<file path="src/rtl/avst_adapt_pkg.sv">
// Shared types and constants for the Avalon-ST channel adapter.
package avst_adapt_pkg;

    localparam int unsigned DROP_CNT_W = 16;

    typedef enum logic [1:0] {
        IDLE = 2'd0,
        PASS = 2'd1,
        DROP = 2'd2
    } pkt_state_e;

endpackage

</file>
<file path="src/rtl/avst_skid_buffer.sv">
// Two-entry skid buffer: registered output slot plus one skid slot.
// in_ready_o is a register meaning "skid slot empty"; no path from out_ready_i to in_ready_o.
module avst_skid_buffer #(
    parameter int unsigned W = 8
) (
    input  logic         clk,
    input  logic         reset,
    input  logic         in_valid_i,
    output logic         in_ready_o,
    input  logic [W-1:0] in_data_i,
    output logic         out_valid_o,
    input  logic         out_ready_i,
    output logic [W-1:0] out_data_o
);

    logic         out_valid_q, out_valid_d;
    logic         skid_valid_q, skid_valid_d;
    logic         in_ready_q;
    logic [W-1:0] out_data_q, out_data_d;
    logic [W-1:0] skid_data_q, skid_data_d;
    logic         push_c;

    assign push_c = in_valid_i & in_ready_q;

    // Output slot refills from the skid slot first; a push into a stalled output lands in the skid slot.
    always_comb begin
        out_valid_d  = out_valid_q;
        out_data_d   = out_data_q;
        skid_valid_d = skid_valid_q;
        skid_data_d  = skid_data_q;
        if (out_ready_i || !out_valid_q) begin
            if (skid_valid_q) begin
                out_valid_d  = 1'b1;
                out_data_d   = skid_data_q;
                skid_valid_d = 1'b0;
            end else begin
                out_valid_d = push_c;
                if (push_c) begin
                    out_data_d = in_data_i;
                end
            end
        end else if (push_c) begin
            skid_valid_d = 1'b1;
            skid_data_d  = in_data_i;
        end
    end

    always_ff @(posedge clk) begin
        if (reset) begin
            out_valid_q  <= 1'b0;
            skid_valid_q <= 1'b0;
            in_ready_q   <= 1'b0;
            out_data_q   <= '0;
            skid_data_q  <= '0;
        end else begin
            out_valid_q  <= out_valid_d;
            skid_valid_q <= skid_valid_d;
            in_ready_q   <= ~skid_valid_d;
            out_data_q   <= out_data_d;
            skid_data_q  <= skid_data_d;
        end
    end

    assign in_ready_o  = in_ready_q;
    assign out_valid_o = out_valid_q;
    assign out_data_o  = out_data_q;

endmodule

</file>
<file path="src/rtl/avst_channel_adapter.sv">
// Avalon-ST channel adapter: forwards packets on channels <= MAX_CHANNEL, drops the rest.
// Define AVST_CHAN_ADAPT_STATS_EN to build the saturating drop_count register; otherwise it reads 0.
module avst_channel_adapter
    import avst_adapt_pkg::*;
#(
    parameter int unsigned DATA_W        = 8,
    parameter int unsigned IN_CHANNEL_W  = 8,
    parameter int unsigned OUT_CHANNEL_W = 1,
    parameter int unsigned MAX_CHANNEL   = 0
) (
    input  logic                     clk,
    input  logic                     reset,
    output logic                     in_ready,
    input  logic                     in_valid,
    input  logic [DATA_W-1:0]        in_data,
    input  logic [IN_CHANNEL_W-1:0]  in_channel,
    input  logic                     in_startofpacket,
    input  logic                     in_endofpacket,
    input  logic                     out_ready,
    output logic                     out_valid,
    output logic [DATA_W-1:0]        out_data,
    output logic [OUT_CHANNEL_W-1:0] out_channel,
    output logic                     out_startofpacket,
    output logic                     out_endofpacket,
    output logic [DROP_CNT_W-1:0]    drop_count
);

    localparam int unsigned PAYLOAD_W = DATA_W + OUT_CHANNEL_W + 2;

    pkt_state_e               state_q, state_d;
    logic [OUT_CHANNEL_W-1:0] chan_q, chan_c;
    logic                     accept_c, start_c, chan_ok_c, fwd_c;
    logic [PAYLOAD_W-1:0]     skid_in_c, skid_out_c;

    assign accept_c = in_valid & in_ready;

    always_ff @(posedge clk) begin
        if (reset) begin
            state_q <= IDLE;
        end else begin
            state_q <= state_d;
        end
    end

    // An SOP always restarts packet evaluation, even if the previous packet never saw its EOP.
    always_comb begin
        state_d = state_q;
        if (accept_c) begin
            if (in_endofpacket) begin
                state_d = IDLE;
            end else if (start_c) begin
                state_d = chan_ok_c ? PASS : DROP;
            end
        end
    end

    always_comb begin
        start_c   = (state_q == IDLE) || in_startofpacket;
        chan_ok_c = 32'(in_channel) <= MAX_CHANNEL;
        fwd_c     = start_c ? chan_ok_c : (state_q == PASS);
        chan_c    = start_c ? in_channel[OUT_CHANNEL_W-1:0] : chan_q;
    end

    always_ff @(posedge clk) begin
        if (reset) begin
            chan_q <= '0;
        end else if (accept_c && start_c) begin
            chan_q <= in_channel[OUT_CHANNEL_W-1:0];
        end
    end

    assign skid_in_c = {in_data, chan_c, in_startofpacket, in_endofpacket};

    avst_skid_buffer #(
        .W (PAYLOAD_W)
    ) u_skid (
        .clk         (clk),
        .reset       (reset),
        .in_valid_i  (in_valid & fwd_c),
        .in_ready_o  (in_ready),
        .in_data_i   (skid_in_c),
        .out_valid_o (out_valid),
        .out_ready_i (out_ready),
        .out_data_o  (skid_out_c)
    );

    assign {out_data, out_channel, out_startofpacket, out_endofpacket} = skid_out_c;

`ifdef AVST_CHAN_ADAPT_STATS_EN
    logic                  drop_pkt_c;
    logic [DROP_CNT_W-1:0] drop_cnt_q;

    assign drop_pkt_c = accept_c & start_c & ~chan_ok_c;

    always_ff @(posedge clk) begin
        if (reset) begin
            drop_cnt_q <= '0;
        end else if (drop_pkt_c && (drop_cnt_q != '1)) begin
            drop_cnt_q <= drop_cnt_q + DROP_CNT_W'(1);
        end
    end

    assign drop_count = drop_cnt_q;
`else
    assign drop_count = '0;
`endif

endmodule

</file>
<file path="config.mk">
export PLATFORM = ihp-sg13g2
export DESIGN_NAME = avst_channel_adapter
export DESIGN_NICKNAME = d
export VERILOG_FILES = /design/src/rtl/avst_adapt_pkg.sv /design/src/rtl/avst_skid_buffer.sv /design/src/rtl/avst_channel_adapter.sv
export SDC_FILE = /design/constraint.sdc
export NUM_CORES = 1
export LEC_CHECK = 0
export ABC_CLOCK_PERIOD_IN_PS = 1100
export BUFFER_PORTS_ARGS = -buffer_cell sg13g2_buf_4
export CORE_MARGIN = 20
export CORE_UTILIZATION = 40
export DETAILED_ROUTE_END_ITERATION = 16
export HOLD_SLACK_MARGIN = 0.05
export PLACE_DENSITY = 0.69
export SETUP_SLACK_MARGIN = 0.3
export SLEW_MARGIN = 20
export SYNTH_ARGS = -nofsm -noshare
export SYNTH_HDL_FRONTEND = slang
export SYNTH_SLANG_ARGS = --single-unit
</file>
<file path="constraint.sdc">
create_clock -name clk -period 1.1 [get_ports clk]
set_input_delay 0.11 -clock clk [delete_from_list [all_inputs] [get_ports clk]]
set_output_delay 0.11 -clock clk [all_outputs]
set_load 0.03 [all_outputs]
</file>
==> impl_metrics.yaml, run 1 <==
placed_design:
  dp_hpwl_um: 4430
  gp_congestion: 0.502
  portBuffers: 34
  placed_cells: 256
worst_setup_path:
  crit_type: "flop to flop"
  rr_startpoint: "u_skid.in_ready_o"
  rrSetupSlack_ps: 160
  required_ps: 1180
  crit_end: "u_skid.skid_data_q[10]"
  cp-startpoint: "u_skid.in_ready_o"
  worstPathArrival_ps: 1020
  start_kind: "flop"
  timing.rr.end: "u_skid.skid_data_q[10]"
  crit_path_end_kind: "flop"
  r2r_cells: 5
  path_max_fanout: 6
timing:
  period_minus_slack_ps: 936
  tns_ps: 0
  maxSlewViolCount: 0
  relSlewSlack: 0.936
  finalCritPeriodShare: 0.851
  finalHoldViolations: 0
  drv_fanout: 0
  setup_viol: 0
  fmax_mhz: 1070
  max_slew.worst_pin.slew_ps: 161
  rsz0062_at_grt: "yes"
  skew_ps: 1.81
global_route:
  gr-total-overflow: 0
  grtUsageTotal: 0.0499
  grt_pass1_wl_um: 8760
  antenna_found_initial: 0
  grt_pass1_vias: 1443
  grt_max_degree: 9
cells_and_area:
  nNetsFinal: 296
  seqCellArea_um2: 1380
  layout_common_cells: "buf_4 (39), nor2b_1 (33), tiehi (28)"
  multiInputGateArea_um2: 1370
  final_layout_size_suffix_gt1_frac: 0.230
  fillers: 399
  area_growth_pct: 34.3
  layout.cells.non_filler: 274
  mostFrequentLayoutCell: "buf_4"
  diodes: 0
floorplanning:
  io-pin-count: 51
  taps: 0
  fp-row-count: 22
  initial_core_util: 0.416
  fp.dieW_um: 126
  die_area_um2: 15900
  core-area_um2: 7150
  die_h_um: 126
yosys:
  synthesis.area_um2: 2970
  avgSynthCellArea_um2: 16.0
  synth_seq_cells: 28
  syn_inst: 186
  netlist-cell-type-count: 23
  synth.yosys.seq_area_share: 0.462
  ys.warnings.count: 1
power_and_ir_drop:
  p_switching_mw: 0.318
  pwr-share-comb: 0.091
  p_seq_frac: 0.705
  pwr_density_cell_nw_per_um2: 491
  p_leak_nw: 220
  p_sw_frac: 0.162
  clkPwrFrac: 0.205
  finalPower_mw: 1.96
  peakVddDrop_v: 0.00318
  p_int_mw: 1.64
clocking:
  h-tree-depth: 2
  clk_latency_ps: 200
  clock-root-buffer: "buf_4"
  clk_pin_slew_worst_paths_ps: 50
  ctsHoldBuffers: 0
  cts_tree: "built"
  cts_buffer_depth: 2
  numCtsBuffers: 5
  clock-sinks: 28
flow_run:
  drv_cap: 0
min_path:
  worstHoldPathType: "primary input to flop"
routing:
  ant_nets: 0
  wl_um: 5550
  vias: 1343
  first_pass_iters: 4
  drt-vias-per-instance: 4.90
  avgRoutedWirePerCell_um: 20.3
  drc: 0
  drt-initial-drc-count: 44
outcome:
  status: "completed"
registers in the layout (all words and copies together), names as in the netlist:
name / cells
chan_q: 1
u_skid.in_ready_o: 1
u_skid.out_valid_o: 1
u_skid.skid_data_q: 11
state_q: 2
u_skid.skid_valid_q: 1
u_skid.out_data_o: 11
power groups by stage:
stage	clock network, mW	logic, mW	registers [mW]
2_1_floorplan	0	0.106	1.40
3_3_place_gp	0	0.163	1.40
3_5_place_dp	0	0.164	1.40
4_1_cts	0.418	0.168	1.38
5_1_grt	0.455	0.195	1.38
6_report	0.401	0.177	1.38
Yosys cell counts:
library cell  instances  area (µm²)
or3_1                 1        12.7
o21ai_1               6        54.4
mux2_1               23         417
or2_1                 3        27.2
buf_4                 1        14.5
tielo                 1        7.26
nor4_2                2        43.5
nand3_1               2        18.1
nand2_1              23         167
buf_8                 1        23.6
dfrbpq_1             28        1370
tiehi                 1        7.26
inv_1                 4        21.8
a221oi_1              2        29.0
nor3_2                1        16.3
a22oi_1               1        10.8
nor4_1                2        21.8
nor2b_1              34         308
nand2b_1              1        9.07
nor2_1                7        50.8
and2_1                2        18.1
buf_1                24         174
a21oi_1              16         145
cell type report:
type                    count  share of cell area
multi-input cells         126               0.343
tie cells                  44              0.0801
clock buffers               7              0.0218
flip-flops and latches     28               0.346
inverters                   4             0.00591
repair buffers             65               0.203
worst min-delay path by stage:
stage,startpoint,slack (ps),cells past startpoint,end
final,in_data[0],170,3,u_skid.skid_data_q[3]
after global routing,reset,170,3,u_skid.out_data_o[7]
after CTS,out_ready,160,5,u_skid.skid_valid_q
after detailed placement,state_q[1],330,2,state_q[1]
after global placement,state_q[1],330,2,state_q[1]
after floorplan,out_ready,250,2,u_skid.in_ready_o
stage by stage:
| stage | utilization | area [µm²] | worst slack [ps] | hold slack, ps |
|---|---|---|---|---|
| 6_report | 0.558 | 3990 | 164 | 173 |
| 5_1_grt | 0.558 | 3990 | 122 | 166 |
| 3_5_place_dp | 0.524 | 3750 | 2.81 | 329 |
| 4_1_cts | 0.549 | 3920 | 170 | 164 |
| 3_3_place_gp | 0.524 | 3750 | 59.2 | 329 |
| 2_1_floorplan | - | 3290 | 158 | 254 |
per-layer routing:
| metal | up-vias | GRT usage | wire length, µm |
|---|---|---|---|
| Metal5 | - | 0 | 0 |
| Metal4 | 0 | 0 | 68 |
| Metal2 | 569 | 0.128 | 3060 |
| Metal3 | 21 | 0.0781 | 2420 |
| Metal1 | 753 | - | - |
critical path, stage by stage (launching register included):
cell and delay (ps):
dfrbpq_2 190, and2_2 110, nand2_2 60, nor3_2 160, buf_8 130, mux2_1 160
what timing repair did:
item	CTS	global route
resized for setup	13	4
setup buffers	5	6
setup endpoints to repair	27	28
pin swaps	3	10
cell families after synthesis:
| family | after synthesis | synth area share |
|---|---|---|
| mux | 23 | 0.141 |
| flops | 28 | 0.462 |
| other cells | 2 | 0.00489 |
| buf+inv | 30 | 0.0788 |
| simple gates | 78 | 0.233 |
| compound gates | 25 | 0.0806 |
Note: power is estimated with default switching activity, not from simulation.
==> inputs of run 2 (changes only) <==
--- a/config.mk
+++ b/config.mk
@@ -8,10 +8,10 @@
 export ABC_CLOCK_PERIOD_IN_PS = 1100
 export BUFFER_PORTS_ARGS = -buffer_cell sg13g2_buf_4
 export CORE_MARGIN = 20
-export CORE_UTILIZATION = 40
+export CORE_UTILIZATION = 35
 export DETAILED_ROUTE_END_ITERATION = 16
 export HOLD_SLACK_MARGIN = 0.05
-export PLACE_DENSITY = 0.69
+export PLACE_DENSITY = 0.62
 export SETUP_SLACK_MARGIN = 0.3
 export SLEW_MARGIN = 20
 export SYNTH_ARGS = -nofsm -noshare
==> impl_metrics.yaml, run 2 (synthesized netlist as in run 1, its figures left out) <==
global_route:
  grt_pass1_wl_um: 9070
  grt.busiest_layer: "Metal2"
  grt_pass1_vias: 1493
  grt_use_metal2: 0.114
  grt_max_degree: 9
  use_metal3: 0.0773
  antenna_found_initial: 0
  gr-total-overflow: 0
  grtUsageTotal: 0.0467
  grt.metal4_usage: 0
worst_setup_path:
  start_kind: "flop"
  cp-startpoint: "u_skid.in_ready_o"
  crit_end: "u_skid.skid_data_q[2]"
  rr_startpoint: "u_skid.in_ready_o"
  crit_path_end_kind: "flop"
  r2r_cells: 5
  cpPeakStageDelay_ps: 200
  crit_slowest_cell: "dfrbpq_2"
  required_ps: 1180
  crit_chain: "and2_2, nand2_2, nor3_2, buf_8, mux2_1"
  timing.rr.end: "u_skid.skid_data_q[2]"
  path_max_fanout: 7
  crit_type: "flop to flop"
  rrSetupSlack_ps: 150
  worst-path-stages: 5
  crit_buf_inv: 1
  worstPathArrival_ps: 1030
  crit_family: "simple AND/OR/NAND/NOR gates"
power_and_ir_drop:
  p_leak_nw: 271
  peakVddDrop_v: 0.00960
  pwr_density_cell_nw_per_um2: 490
  finalPower_mw: 1.97
timing:
  setup_ws_ps: 148
  drv_fanout: 0
  tns_ps: 0
  period_minus_slack_ps: 952
  maxSlewViolCount: 0
  fmax_mhz: 1050
  finalHoldViolations: 0
  rsz0062_at_grt: "yes"
  relSlewSlack: 0.925
  finalCritPeriodShare: 0.866
  max_slew.worst_pin.slew_ps: 189
  skew_ps: 1.60
  setup_viol: 0
floorplanning:
  taps: 0
  fp.dieW_um: 132
  initial_core_util: 0.373
  die_h_um: 132
  die_area_um2: 17500
  core-area_um2: 7970
  fp-row-count: 23
  io-pin-count: 51
routing:
  drt-vias-per-instance: 4.85
  wl_metal3_um: 2490
  drt-initial-drc-count: 40
  wl_um: 5630
  avgRoutedWirePerCell_um: 20.3
  drc: 0
  first_pass_iters: 4
  wl_metal4_um: 30
  vias: 1348
  ant_nets: 0
  wl_metal2_um: 3110
placed_design:
  dpl_worst_slack_ps: 45.3
  gp_congestion: 0.517
  portBuffers: 34
  placed_cells: 256
  dp_hpwl_um: 4500
cells_and_area:
  seqCellArea_um2: 1380
  layout.cells.non_filler: 278
  layout_common_cells: "buf_4 (39), nor2b_1 (33), buf_1 (31), tiehi (28), dfrbpq_1 (24)"
  multiInputGateArea_um2: 1380
  area_growth_pct: 35.6
  fillers: 463
  diodes: 0
  final_layout_size_suffix_gt1_frac: 0.219
  nNetsFinal: 299
  mostFrequentLayoutCell: "buf_4"
clocking:
  h-tree-depth: 2
  cts_buffer_depth: 2
  numCtsBuffers: 5
  clock-root-buffer: "buf_4"
  clk_pin_slew_worst_paths_ps: 50
  cts_tree: "built"
  clk_latency_ps: 190
  clock-sinks: 28
  ctsHoldBuffers: 0
flow_run:
  drv_cap: 0
outcome:
  status: "completed"
min_path:
  worstHoldPathType: "primary input to flop"
  worstHoldStart: "reset"
-- run 2: cell types whose count changed in the layout (fill, tap and decap cells not counted) --
cell / delta
inv_2: +1
nand2b_1: -1
buf_1: +8
buf_2: -4
nor4_1: -1
inv_1: -1
dfrbpq_2: -1
dfrbpq_1: +1
nand2b_2: +1
nor4_2: +1
-- run 2: how the worst min path moves through the flow --
stage,depth (start not counted),end
after global placement,2,state_q[1]
after detailed placement,2,state_q[1]
after CTS,3,u_skid.out_data_o[7]
after global routing,3,u_skid.out_data_o[7]
final,3,u_skid.out_data_o[7]
after floorplan,2,u_skid.in_ready_o
-- run 2: stage by stage --
step	hold slack, ps	utilization	instance area [µm²]
after floorplan	254	-	3290
after global placement	330	0.469	3740
after detailed placement	335	0.469	3740
after CTS	164	0.491	3910
after global routing	155	0.505	4030
final	166	0.505	4030
-- run 2: layout make-up --
cell class,count,area share
multi-input cells,126,0.344
flip-flops and latches,28,0.342
repair buffers,68,0.205
tie cells,44,0.0793
clock buffers,8,0.0234
inverters,4,0.00631
-- run 2: worst min-delay path: stages --
cell,delay (ps)
buf_4,80
nor2b_1,30
mux2_1,100
-- run 2: what timing repair did --
item                                    CTS  global route
endpoints found under the setup margin   24            28
pin swaps                                 1            11
setup buffers                             4            10
resized for setup                         9             7
-- run 2: layer usage --
layer / vias to the layer above / part of all wire
Metal1: 760 / -
Metal2: 573 / 0.55
Metal3: 15 / 0.44
Metal4: 0 / 0.0053
Metal5: - / 0
-- run 2: power by group --
part | internal (mW) | switching (mW)
clock | 0.199 | 0.213
combinational | 0.0742 | 0.104
sequential | 1.38 | 0.00314
total | 1.65 | 0.320
